File: config.mk
export PLATFORM = asap7
export DESIGN_NAME = cva6_soc_bus_arbiter
export DESIGN_NICKNAME = d
export VERILOG_FILES = /design/src/rtl/cva6_soc_bus_arbiter_pkg.sv /design/src/rtl/cva6_soc_bus_arbiter_rr_arbiter.sv /design/src/rtl/cva6_soc_bus_arbiter.sv
export SDC_FILE = /design/constraint.sdc
export NUM_CORES = 1
export LEC_CHECK = 0
export BUFFER_PORTS_ARGS = -buffer_cell BUFx2_ASAP7_75t_R
export CAP_MARGIN = 20
export CORE_AREA = 1 1 24.8 25
export CORNER = BC
export DETAILED_ROUTE_END_ITERATION = 12
export DIE_AREA = 0 0 25.8 26
export PLACE_DENSITY_LB_ADDON = 0.25
export SYNTH_ARGS = -nofsm -noshare
export SYNTH_HDL_FRONTEND = slang
export SYNTH_SLANG_ARGS = --single-unit
File: constraint.sdc
# times in ps, capacitances in fF
create_clock -name clk_i -period 340 [get_ports clk_i]
set_input_delay 17 -clock clk_i [delete_from_list [all_inputs] [get_ports clk_i]]
set_output_delay 17 -clock clk_i [all_outputs]
set_load 3 [all_outputs]
File: src/rtl/cva6_soc_bus_arbiter_pkg.sv
// SoC peripheral bus types, address map and bus FSM state encoding.
package cva6_wrapper_pkg;

  localparam int unsigned NrSlaves = 4;

  typedef enum logic [1:0] {
    External = 2'd0,
    PLIC     = 2'd1,
    CLINT    = 2'd2,
    Debug    = 2'd3
  } axi_slaves_t;

  typedef enum logic [63:0] {
    DebugBase    = 64'h0000_0000,
    CLINTBase    = 64'h0200_0000,
    PLICBase     = 64'h0C00_0000,
    ExternalBase = 64'h1000_0000
  } soc_bus_start_t;

  localparam logic [63:0] DebugLength    = 64'h0000_1000;
  localparam logic [63:0] CLINTLength    = 64'h000C_0000;
  localparam logic [63:0] PLICLength     = 64'h0400_0000;
  localparam logic [63:0] ExternalLength = 64'h7000_0000;

  // Indexed by axi_slaves_t.
  localparam logic [63:0] Base [NrSlaves] = '{
    64'(ExternalBase), 64'(PLICBase), 64'(CLINTBase), 64'(DebugBase)
  };
  localparam logic [63:0] Length [NrSlaves] = '{
    ExternalLength, PLICLength, CLINTLength, DebugLength
  };

  typedef enum logic [2:0] {
    IDLE     = 3'd0,
    ISSUE    = 3'd1,
    WAIT_RSP = 3'd2,
    ERR      = 3'd3,
    RSP      = 3'd4
  } bus_state_e;

  // Subtract-then-compare form avoids overflow at the top of the address space.
  function automatic logic addr_hit(input logic [63:0] addr, input axi_slaves_t idx);
    return (addr >= Base[idx]) && ((addr - Base[idx]) < Length[idx]);
  endfunction

endpackage

File: src/rtl/cva6_soc_bus_arbiter_rr_arbiter.sv
// Round-robin grant selection; holds the index of the last granted requester.
module cva6_rr_arbiter #(
  parameter int unsigned NumReq = 2,
  parameter int unsigned IdxW   = (NumReq > 1) ? $clog2(NumReq) : 1
) (
  input  logic              i_clk,
  input  logic              i_rst,
  input  logic [NumReq-1:0] i_req,
  input  logic              i_update,
  output logic              o_gnt_valid,
  output logic [IdxW-1:0]   o_gnt_idx
);

  logic [IdxW-1:0] r_rr_last;
  logic [IdxW-1:0] w_cand;

  // Search from rr_last+1 upward; the descending loop lets the nearest requester win.
  always_comb begin
    o_gnt_valid = 1'b0;
    o_gnt_idx   = '0;
    w_cand      = '0;
    for (int off = int'(NumReq); off >= 1; off--) begin
      w_cand = IdxW'((int'(r_rr_last) + off) % int'(NumReq));
      if (i_req[w_cand]) begin
        o_gnt_valid = 1'b1;
        o_gnt_idx   = w_cand;
      end
    end
  end

  // Reset to the last requester so requester 0 wins first.
  always_ff @(posedge i_clk) begin
    if (i_rst) begin
      r_rr_last <= IdxW'(NumReq - 1);
    end else if (i_update) begin
      r_rr_last <= o_gnt_idx;
    end
  end

endmodule

File: src/rtl/cva6_soc_bus_arbiter.sv
// Single-outstanding SoC peripheral bus: arbitrates masters, decodes the
// target by address, forwards the request and routes the response back.
//
// state    | meaning
// ---------+--------------------------------------------------------------
// IDLE     | arbitrate; accept one request, latch it, decode the target
// ISSUE    | request presented to the selected target until it is ready
// WAIT_RSP | waiting for the target response, bounded by the timeout
// ERR      | unmapped address; forms an error response
// RSP      | response presented to the owning master until it is ready
module cva6_soc_bus_arbiter
  import cva6_wrapper_pkg::*;
#(
  parameter int unsigned NumMasters    = 2,
  parameter int unsigned NumTargets    = 4,
  parameter int unsigned AddrWidth     = 64,
  parameter int unsigned DataWidth     = 64,
  parameter int unsigned TimeoutCycles = 1024
) (
  input  logic                                  clk_i,
  input  logic                                  rst_i,
  input  logic [NumMasters-1:0]                 m_req_valid_i,
  output logic [NumMasters-1:0]                 m_req_ready_o,
  input  logic [NumMasters-1:0][AddrWidth-1:0]  m_req_addr_i,
  input  logic [NumMasters-1:0]                 m_req_we_i,
  input  logic [NumMasters-1:0][DataWidth-1:0]  m_req_wdata_i,
  input  logic [NumMasters-1:0][DataWidth/8-1:0] m_req_be_i,
  output logic [NumMasters-1:0]                 m_rsp_valid_o,
  input  logic [NumMasters-1:0]                 m_rsp_ready_i,
  output logic [DataWidth-1:0]                  m_rsp_rdata_o,
  output logic                                  m_rsp_err_o,
  output logic [NumTargets-1:0]                 t_req_valid_o,
  input  logic [NumTargets-1:0]                 t_req_ready_i,
  output logic [AddrWidth-1:0]                  t_req_addr_o,
  output logic                                  t_req_we_o,
  output logic [DataWidth-1:0]                  t_req_wdata_o,
  output logic [DataWidth/8-1:0]                t_req_be_o,
  input  logic [NumTargets-1:0]                 t_rsp_valid_i,
  input  logic [NumTargets-1:0][DataWidth-1:0]  t_rsp_rdata_i,
  input  logic [NumTargets-1:0]                 t_rsp_err_i
);

  localparam int unsigned MIdxW = (NumMasters > 1) ? $clog2(NumMasters) : 1;
  localparam int unsigned TIdxW = (NumTargets > 1) ? $clog2(NumTargets) : 1;
  localparam int unsigned CntW  = $clog2(TimeoutCycles);

  bus_state_e          r_state;
  logic [MIdxW-1:0]    r_owner;
  logic [TIdxW-1:0]    r_sel;
  logic [AddrWidth-1:0] r_addr;
  logic                r_we;
  logic [DataWidth-1:0] r_wdata;
  logic [DataWidth/8-1:0] r_be;
  logic [DataWidth-1:0] r_rdata;
  logic                r_err;
  logic [CntW-1:0]     r_tmo_cnt;

  logic                w_gnt_valid;
  logic [MIdxW-1:0]    w_gnt_idx;
  logic                w_accept;
  logic [AddrWidth-1:0] w_gnt_addr;
  logic                w_hit_any;
  logic [TIdxW-1:0]    w_hit_idx;

  cva6_rr_arbiter #(
    .NumReq (NumMasters),
    .IdxW   (MIdxW)
  ) u_rr_arbiter (
    .i_clk       (clk_i),
    .i_rst       (rst_i),
    .i_req       (m_req_valid_i),
    .i_update    (w_accept),
    .o_gnt_valid (w_gnt_valid),
    .o_gnt_idx   (w_gnt_idx)
  );

  assign w_accept   = (r_state == IDLE) && w_gnt_valid && !rst_i;
  assign w_gnt_addr = m_req_addr_i[w_gnt_idx];

  // Address decode of the granted request; the lowest matching target wins.
  always_comb begin
    w_hit_any = 1'b0;
    w_hit_idx = '0;
    for (int k = int'(NumTargets) - 1; k >= 0; k--) begin
      if (addr_hit(64'(w_gnt_addr), axi_slaves_t'(k))) begin
        w_hit_any = 1'b1;
        w_hit_idx = TIdxW'(k);
      end
    end
  end

  // Bus FSM, latched request/response fields and timeout down-counter.
  always_ff @(posedge clk_i) begin
    if (rst_i) begin
      r_state   <= IDLE;
      r_owner   <= '0;
      r_sel     <= '0;
      r_addr    <= '0;
      r_we      <= 1'b0;
      r_wdata   <= '0;
      r_be      <= '0;
      r_rdata   <= '0;
      r_err     <= 1'b0;
      r_tmo_cnt <= '0;
    end else begin
      case (r_state)
        IDLE: begin
          if (w_gnt_valid) begin
            r_owner <= w_gnt_idx;
            r_addr  <= w_gnt_addr;
            r_we    <= m_req_we_i[w_gnt_idx];
            r_wdata <= m_req_wdata_i[w_gnt_idx];
            r_be    <= m_req_be_i[w_gnt_idx];
            r_sel   <= w_hit_idx;
            r_state <= w_hit_any ? ISSUE : ERR;
          end
        end
        ISSUE: begin
          if (t_req_ready_i[r_sel]) begin
            r_tmo_cnt <= CntW'(TimeoutCycles - 1);
            r_state   <= WAIT_RSP;
          end
        end
        WAIT_RSP: begin
          if (t_rsp_valid_i[r_sel]) begin
            r_rdata <= t_rsp_rdata_i[r_sel];
            r_err   <= t_rsp_err_i[r_sel];
            r_state <= RSP;
          end else if (r_tmo_cnt == '0) begin
            r_rdata <= '0;
            r_err   <= 1'b1;
            r_state <= RSP;
          end else begin
            r_tmo_cnt <= r_tmo_cnt - 1'b1;
          end
        end
        ERR: begin
          r_rdata <= '0;
          r_err   <= 1'b1;
          r_state <= RSP;
        end
        RSP: begin
          if (m_rsp_ready_i[r_owner]) begin
            r_state <= IDLE;
          end
        end
        default: r_state <= IDLE;
      endcase
    end
  end

  // One-hot handshake outputs decoded from the state and latched indices.
  always_comb begin
    m_req_ready_o = '0;
    t_req_valid_o = '0;
    m_rsp_valid_o = '0;
    if (w_accept) begin
      m_req_ready_o[w_gnt_idx] = 1'b1;
    end
    if (r_state == ISSUE) begin
      t_req_valid_o[r_sel] = 1'b1;
    end
    if (r_state == RSP) begin
      m_rsp_valid_o[r_owner] = 1'b1;
    end
  end

  assign t_req_addr_o  = r_addr;
  assign t_req_we_o    = r_we;
  assign t_req_wdata_o = r_wdata;
  assign t_req_be_o    = r_be;
  assign m_rsp_rdata_o = r_rdata;
  assign m_rsp_err_o   = (r_state == RSP) && r_err;

endmodule
==> results of run 1 <==
## worst paths after layout
check / startpoint / endpoint / slack [ps] / cells after the start
worst min-delay path: rst_i / m_rsp_rdata_o[45] / 1 / 3
worst min register to register: r_err / r_err / 42 / 1
worst max-delay path: u_rr_arbiter.r_rr_last / t_req_be_o[7] / -0.7 / 9
worst max register to register: u_rr_arbiter.r_rr_last / t_req_be_o[7] / -0.7 / 9
## cell type report
cell class              instances  area [um2]  share of cell area (%)
multi-input cells            1323         135                    41.9
repair buffers               1283        96.2                    29.8
flip-flops and latches        219        63.9                    19.8
inverters                     368        16.2                    5.01
clock buffers                  22        6.23                    1.93
well taps                     176        5.13                    1.59
clock inverters                 1       0.102                  0.0316
## layer usage
| metal | vias to the layer above | routed length (um) |
|---|---|---|
| M1 | 9306 | - |
| M7 | - | 4 |
| M6 | 2 | 0 |
| M3 | 2427 | 3840 |
| M5 | 2 | 562 |
| M4 | 499 | 1530 |
| M2 | 12594 | 2820 |
## power groups by stage
stage	registers, W	clock network (W)	logic [W]
after global placement	0.00172	0	0.00311
final	0.00169	0.000888	0.00345
after CTS	0.00169	0.000897	0.00339
after detailed placement	0.00172	0	0.00312
after global routing	0.00171	0.000925	0.00357
after floorplan	0.00170	0	0.00240
## synthesized netlist by cell type, drive strengths merged
| cell type | number | area (um2) |
|---|---|---|
| INV | 368 | 16.2 |
| DFFHQN | 219 | 63.9 |
| OA211 | 215 | 25.1 |
| NAND2 | 201 | 17.6 |
| AO21 | 176 | 15.4 |
| BUF | 162 | 12.6 |
| AND2 | 146 | 12.8 |
| OR4 | 110 | 11.2 |
| NOR2 | 101 | 8.84 |
| OA21 | 92 | 9.39 |
| AO22 | 86 | 11.3 |
| OR3 | 40 | 3.50 |
| AOI21 | 27 | 3.15 |
| AND3 | 22 | 1.92 |
| AOI211 | 20 | 3.50 |
| OR2 | 17 | 1.49 |
| OR5 | 14 | 1.63 |
| XNOR2 | 13 | 2.08 |
| AND4 | 7 | 0.714 |
| AO221 | 7 | 1.02 |
| AO211 | 6 | 1.40 |
| NOR3 | 6 | 0.962 |
| OAI21 | 5 | 0.583 |
| AND5 | 4 | 0.467 |
| XOR2 | 4 | 0.642 |
| AO32 | 2 | 0.233 |
| OA31 | 1 | 0.219 |
| OAI22 | 1 | 0.146 |
## critical path, delay by kind of cell, from the launching register on
family | cells | cell delay, ps
buf+inv | 5 | 93
simple gates | 1 | 49
flops | 1 | 47
compound gates | 3 | 57
## sequential cells by signal (all words and copies together) (netlist names)
signal / count
r_tmo_cnt: 10
r_owner: 1
r_sel: 2
t_req_addr_o: 64
t_req_be_o: 8
r_state: 3
t_req_wdata_o: 64
u_rr_arbiter.r_rr_last: 1
t_req_we_o: 1
m_rsp_rdata_o: 64
r_err: 1
## what timing repair did
| action | CTS | global route |
|---|---|---|
| resized for setup | 0 | 8 |
| setup buffers | 0 | 2 |
| setup endpoints to repair | 0 | 18 |
| endpoints found under the hold margin | 146 | 9 |
| hold buffers | 429 | 10 |
## stage by stage
step | cells | area [um2]
after CTS | 3380 | 322
after global placement | 2928 | 284
final | 3392 | 323
after global routing | 3392 | 323
after detailed placement | 2928 | 284
after floorplan | 2072 | 228
## cell families (layout without fill, tap and decap cells)
logic type	after synthesis	in the layout
DFF	219	219
and+or+nand+nor	668	668
AOI/OAI and AO/OA	638	638
xor gates and xnor gates	17	17
buffers and inverters	530	1674
==> results.cfg, run 1 <==
[floorplanning]
initial_core_util_pct = 40.4
dieArea_um2 = 671
io_pins = 758
die_w_um = 25.8
die_y_um = 26
core-area_um2 = 565
rows = 88

[placement]
post-place-ws_ps = 3.63
place_congestion = 0.632
hpwl_um = 6550
portBuffers = 757

[power]
p_per_area_nw_per_um2 = 18600
p_seq_share_pct = 28.1
power.total_w = 0.00603
intPower_w = 0.00371
leakagePower_nw = 204
p_clk_share_pct = 14.7
p_comb_share_pct = 57.2
p_switching_w = 0.00232
ir_worst_vdd_mv = 5.81
switching_share_pct = 38.4

[timing]
fin_crit_sh_pct = 100
fmax_mhz = 2930
holdWs_ps = 1.26
worst_slew_margin_rel_pct = 9.51
setup_viol_count_final = 1
fin_tns_setup_ps = -0.733
drv_slew = 0
fin_skew_ps = 6.52
hold_viol = 0
fin_crit_ps = 341
tightest_slew_ps = 290
rsz0062_at_grt = yes
timing.final.ws_setup_ps = -0.733

[cts]
numCtsBuffers = 14
clockBufferDepth = 3
clk_latency_ps = 65
root_buffer = BUFx8
clkTransAtPathRegs_ps = 15
cts_tree = built
cts_sinks = 219
htreeDepth = 1

[global_route]
globalRoutem3Util_pct = 28.5
grtUsageTotal_pct = 15.0
grt_max_degree = 108
grt_use_m2_pct = 31.9
grt_pass1_wl_um = 12800
m4_usage_pct = 8.01
grt.overflow.total = 0
grt_pass1_vias = 22877
busiest_layer = M2

[route]
via_per_inst = 7.32
drt_wl_total_um = 8760
routedWlPerCell_um = 2.58
ant_nets = 0
drc = 0
firstDrtPassIters = 4
route.vias.total = 24830
first_iter_violations = 651

[cells_and_area]
diodes = 0
area_growth_pct = 41.7
drive_above_1_share_pct = 56.2
mostFrequentLayoutCell = BUFx2
final_util_pct = 57.2
fillers = 2857
layout_common_cells = BUFx2, INVx1, DFFHQNx1
fin_nets = 3757

[logic_synthesis]
synth_comb_area_leader = compound AO/OA/AOI/OAI gates
synthSimpleGateAreaFrac_pct = 26.8
synth_compound_area_share_pct = 31.3
syn_inst = 2072
yosysWarnings = 1
synthAdderAreaFrac_pct = 0
syn_nets = 2620
syn_avg_cell_area_um2 = 0.110
synth_xor_area_share_pct = 1.20
ys_seq_area_share_pct = 28.0
synth-seq-cells = 219
syn_area_um2 = 228
synth_cell_types = 36

[outcome]
outcome = finished with violations
violations = setup timing

[worst_setup_path]
cp_slowest_cell = AND2x2
start_kind = register
crit_path_end_kind = register
arrival_ps = 398
crit_fanout = 92
path_cells = BUFx6f -> OA21x2 -> BUFx6f -> BUFx3 -> AND2x2 -> AO21x1 -> BUFx2 -> AO22x1 -> BUFx2
crit_required_ps = 397
slowest_delay_ps = 49
critPathKind = reg -> reg

[worst_hold_path]
hold_path_class = in -> reg

[run]
maxCapViolations = 0
(Power assumes the default switching activity.)
==> run 2, diff against run 1 <==
CORE_AREA = 1 1 24.7 24.9   (was 1 1 24.8 25)
DIE_AREA = 0 0 25.7 25.9   (was 0 0 25.8 26)
SKIP_LAST_GASP = 1   (was unset)
SYNTH_HIERARCHICAL = 1   (was unset)
SYNTH_MINIMUM_KEEP_SIZE = 0   (was unset)
==> run 2 against run 1 <==
Effect of this change:
- the flow finishes with violations (slew limit, setup timing)
- setup slack got worse by 7.0 ps
- worst hold slack gained 0.53 ps
- final cell count down 2.2%
- wire length is 5.1% lower
- critical path depth up 3
- clock-buffer cell count decreased by 2
- design area shrank 2.9%
- critical path type unchanged
==> results.cfg, run 2 <==
[logic_synthesis]
syn_nets = 2654
syn_inst = 2106
ys_seq_area_share_pct = 28.2
syn_avg_cell_area_um2 = 0.107
yosys-top-cells-area = DFFHQNx1, OA211x2, AO21x1, INVx1, NAND2x1
synth_cell_types = 35
synth_top_cell_by_area = DFFHQNx1
yosysWarnings = 33
yosys.area.top_type_share_pct = 28.2
ys.flop_type = DFFHQNx1
synthTopCellsByCount = INVx1, OA211x2, AO21x1, DFFHQNx1, BUFx2
synthArstFlopShare_pct = 0
synth-seq-cells = 219
yosys.cell_count.top_type = INVx1
syn_area_um2 = 226

[run]
maxCapViolations = 0

[route]
ant_nets = 0
via_per_inst = 7.32
drt_wl_total_um = 8320
routedWlPerCell_um = 2.51
route.vias.total = 24280
first_iter_violations = 613
wl_m2_um = 2840
firstDrtPassIters = 4
m3_length_um = 3710
wl_m4_um = 1250
drc = 0

[cells_and_area]
layout_common_cells = BUFx2, INVx1, OA211x2
drive_above_1_share_pct = 58.9
fillers = 3030
area_growth_pct = 38.8
design_area_um2 = 314
mostFrequentLayoutCell = BUFx2
fin_nets = 3683
final_cells = 3319
register_area_um2 = 63.9
multi_input_area_um2 = 133
diodes = 0

[global_route]
grt_pass1_wl_um = 12400
grt_use_m2_pct = 31.2
grt.overflow.total = 0
grtUsageTotal_pct = 14.4
grt_max_degree = 134
busiest_layer = M2
grt_pass1_vias = 22559
globalRoutem3Util_pct = 28.0
m4_usage_pct = 6.79

[timing]
rsz0062_at_grt = yes
holdWs_ps = 1.79
fmax_mhz = 2880
fin_crit_ps = 348
setup_viol_count_final = 3
timing.final.ws_setup_ps = -7.73
fin_crit_sh_pct = 102
fin_skew_ps = 6.50
hold_viol = 0
tightest_slew_ps = 320
worst_slew_margin_rel_pct = -0.127
drv_slew = 3

[cts]
clkTransAtPathRegs_ps = 14
root_buffer = BUFx8
cts_sinks = 219
clk_latency_ps = 64
cts_tree = built
clockBufferDepth = 3
numCtsBuffers = 14
htreeDepth = 1

[worst_setup_path]
start_kind = register
arrival_ps = 409
reg2reg_slack_ps = -8
reg2reg_from = u_rr_arbiter/r_rr_last
crit_path_end_kind = register
critical_path.startpoint = u_rr_arbiter/r_rr_last
crit_required_ps = 401
crit_fanout = 22
critPathKind = reg -> reg

[worst_hold_path]
holdCritStartpoint = m_req_wdata_i[97]
hold_path_class = in -> reg

[placement]
post-place-ws_ps = -10.4
dp_cells = 2962
place_congestion = 0.666
place_area_um2 = 283
portBuffers = 757
hpwl_um = 6310

[outcome]
outcome = finished with violations
violations = slew limit, setup timing

[power]
ir_worst_vdd_mv = 7.10
leakagePower_nw = 202
p_per_area_nw_per_um2 = 20500

[floorplanning]
die_w_um = 25.7
die_y_um = 25.9
dieArea_um2 = 666
io_pins = 758
rows = 88
initial_core_util_pct = 40.2
core-area_um2 = 562
-- run 2: path summary, 6_finish.rpt --
kind	to	depth (start not counted)
worst max-delay path	r_state[1]	12
worst min-delay path	t_req_wdata_o[33]	4
worst max register to register	r_state[1]	12
worst min register to register	r_err	1
-- run 2: worst max-delay path: stages (launching register included) --
cell	delay, ps
DFFHQNx1	39
OA21x2	30
INVx3	13
BUFx6f	21
BUFx3	18
OA21x2	23
OR5x1	36
OR4x1	31
OA21x2	19
OR4x1	26
OR5x1	35
OA31x2	21
AO32x1	21
-- run 2: cell type report --
cell class | count | area share [%]
multi-input combinational | 1343 | 42.5
clock inverter | 4 | 0.260
sequential | 219 | 20.4
clock buffer | 20 | 1.73
inverter | 369 | 5.16
tap | 176 | 1.64
timing repair buffer | 1188 | 28.4
-- run 2: metrics by stage --
| step | total power, W | utilization [%] | TNS [ps] |
|---|---|---|---|
| 2_1_floorplan | 0.00465 | - | -4.89 |
| 3_3_place_gp | 0.00541 | 50.3 | -8.36 |
| 3_5_place_dp | 0.00543 | 50.3 | -12.2 |
| 4_1_cts | 0.00640 | 55.8 | -0.400 |
| 5_1_grt | 0.00662 | 55.8 | -36.6 |
| 6_report | 0.00643 | 55.8 | -19.9 |
-- run 2: cells by family (layout without fill, tap and decap cells) --
kind of cell               count (synthesis)  after routing  synth area share (%)
AOI/OAI and AO/OA                        675            675                  31.4
and+or+nand+nor                          652            652                  26.3
buffers and inverters                    544           1581                  12.9
DFF                                      219            219                  28.2
xor gates and xnor gates                  15             15                  1.06
adders and majority gates                  1              1                0.0580
-- run 2: layer usage --
layer	part of all wire, %	up-vias
M7	0	-
M6	0	10
M5	6.2	14
M4	15	489
M3	45	2192
M2	34	12380
M1	-	9195
-- run 2: what timing repair did --
| item | 4_1_cts | 5_1_grt |
|---|---|---|
| resized for setup | 7 | 4 |
| setup endpoints to repair | 3 | 6 |
| setup buffers | 0 | 2 |
| pin swaps | 2 | 0 |
| hold buffers | 330 | 1 |
| endpoints found under the hold margin | 118 | 1 |
-- run 2: power breakdown --
| part | total, W | internal (W) | switching, W |
|---|---|---|---|
| combinational | 0.00385 | 0.00190 | 0.00195 |
| clock | 0.000836 | 0.000458 | 0.000378 |
| sequential | 0.00174 | 0.00160 | 0.000145 |
==> run 3, diff against run 2 <==
CORE_AREA = 1 1 25.1 25.3   (was 1 1 24.7 24.9)
DIE_AREA = 0 0 26.1 26.3   (was 0 0 25.7 25.9)
clock period = 440 ps   (was 340 ps; I/O delays follow)
==> run 3 against run 2 <==
Effect of this change:
- the run ends with slew limit unresolved
- sequential share of layout area rose by 0.99 points
- clock power down 26%
- wire length fell by 3.3%
==> results.cfg, run 3 (synthesized netlist as in run 2, its figures left out) <==
[timing]
setup_viol_count_final = 0
drv_slew = 58
tightest_slew_ps = 368
fmax_mhz = 2530
fin_skew_ps = 4.98
hold_viol = 0
rsz0062_at_grt = no
worst_slew_margin_rel_pct = -14.8
timing.final.ws_setup_ps = 44.8
fin_tns_setup_ps = 0
fin_crit_ps = 395
fin_crit_sh_pct = 89.8

[placement]
portBuffers = 757
place_congestion = 0.679
hpwl_um = 6130
post-place-ws_ps = 48.7

[worst_hold_path]
hold_path_class = in -> reg
hold_depth = 4

[power]
leakagePower_nw = 188
p_switching_w = 0.00187
p_per_area_nw_per_um2 = 16200
p_comb_share_pct = 59.4
ir_worst_vdd_mv = 6.08
intPower_w = 0.00298
p_seq_share_pct = 27.9
p_clk_share_pct = 12.7
power.total_w = 0.00485
switching_share_pct = 38.6

[global_route]
busiest_layer = M2
grt_pass1_wl_um = 11800
grtUsageTotal_pct = 13.3
grt_pass1_vias = 21271
grt_max_degree = 130
m4_usage_pct = 6.59
grt.overflow.total = 0
grt_use_m2_pct = 29.1
globalRoutem3Util_pct = 25.6

[floorplanning]
initial_core_util_pct = 39.2
die_y_um = 26.3
dieArea_um2 = 686
rows = 89
die_w_um = 26.1
core-area_um2 = 577
io_pins = 758

[cts]
root_buffer = BUFx8
clockBufferDepth = 3
cts_sinks = 219
clkTransAtPathRegs_ps = 17
cts_tree = built
clk_latency_ps = 64
numCtsBuffers = 14
htreeDepth = 1

[cells_and_area]
drive_above_1_share_pct = 56.2
diodes = 0
mostFrequentLayoutCell = BUFx2
area_growth_pct = 32.3
fin_nets = 3511
layout_common_cells = BUFx2, INVx1, OA211x2

[worst_setup_path]
critPathKind = reg -> reg
start_kind = register
slowest_delay_ps = 42
crit_required_ps = 502
cp_slowest_cell = DFFHQNx1
arrival_ps = 457
path_cells = OA21x2 -> INVx3 -> BUFx6f -> BUFx3 -> OA21x2 -> OR5x1 -> OR4x1 -> OA21x2 -> OR4x1 -> OR5x1 -> OA31x2 -> AO32x1
rr_worst_depth = 12
crit_fanout = 43
crit_path_frequent_cell = OA21x2
crit_path_end_kind = register

[route]
routedWlPerCell_um = 2.55
drt_wl_total_um = 8040
firstDrtPassIters = 4
ant_nets = 0
first_iter_violations = 786
drc = 0
route.vias.total = 23299
via_per_inst = 7.40

[outcome]
outcome = finished with violations
violations = slew limit

[run]
maxCapViolations = 0
run 3: worst max-delay path, delay by kind of cell, from the launching register on:
kind                   cells  cell delay (ps)
AND/OR/NAND/NOR            4              130
AO/OA/AOI/OAI              5              123
buffers and inverters      3               68
flip-flops                 1               42
run 3: power by group through the flow:
stage | sequential, W | clock, W | combinational [W]
5_1_grt | 0.00136 | 0.000647 | 0.00298
3_3_place_gp | 0.00138 | 0 | 0.00276
3_5_place_dp | 0.00138 | 0 | 0.00278
6_report | 0.00135 | 0.000618 | 0.00288
2_1_floorplan | 0.00135 | 0 | 0.00223
4_1_cts | 0.00136 | 0.000623 | 0.00285
run 3: final timing paths:
path	from	to	slack (ps)
max	u_rr_arbiter/r_rr_last	r_state[1]	45
min	m_req_addr_i[74]	t_req_addr_o[10]	1
max reg2reg	u_rr_arbiter/r_rr_last	r_state[1]	45
min reg2reg	r_err	r_err	43
run 3: final cells by class:
| cell class | count | area, um2 |
|---|---|---|
| Clock buffer | 20 | 5.15 |
| Clock inverter | 4 | 0.816 |
| Fill cell | 3070 | 278 |
| Sequential cell | 219 | 63.9 |
| Tap cell | 178 | 5.19 |
| Inverter | 369 | 16.2 |
| Timing Repair Buffer | 1016 | 74.9 |
| Multi-Input combinational cell | 1343 | 133 |
run 3: per-stage QoR:
stage	hold WS, ps	area, um2	util (%)	cells
5_1_grt	0.00222	299	51.8	3149
3_3_place_gp	41.6	276	47.8	2891
4_1_cts	0.104	299	51.7	3143
3_5_place_dp	41.8	276	47.8	2891
2_1_floorplan	35.2	226	-	2106
6_report	1.24	299	51.8	3149
run 3: metal layers:
layer  vias to the layer above  routed length [um]
M7                           -                   0
M6                           0                   1
M5                           6                 435
M4                         448                1370
M3                        2078                3550
M2                       11916                2690
M1                        8851                   -
run 3: repair_timing:
| action | CTS | global route |
|---|---|---|
| hold endpoints to repair | 102 | 5 |
| setup buffers | 0 | 0 |
| hold buffers | 228 | 6 |
| gates resized for setup | 0 | 0 |
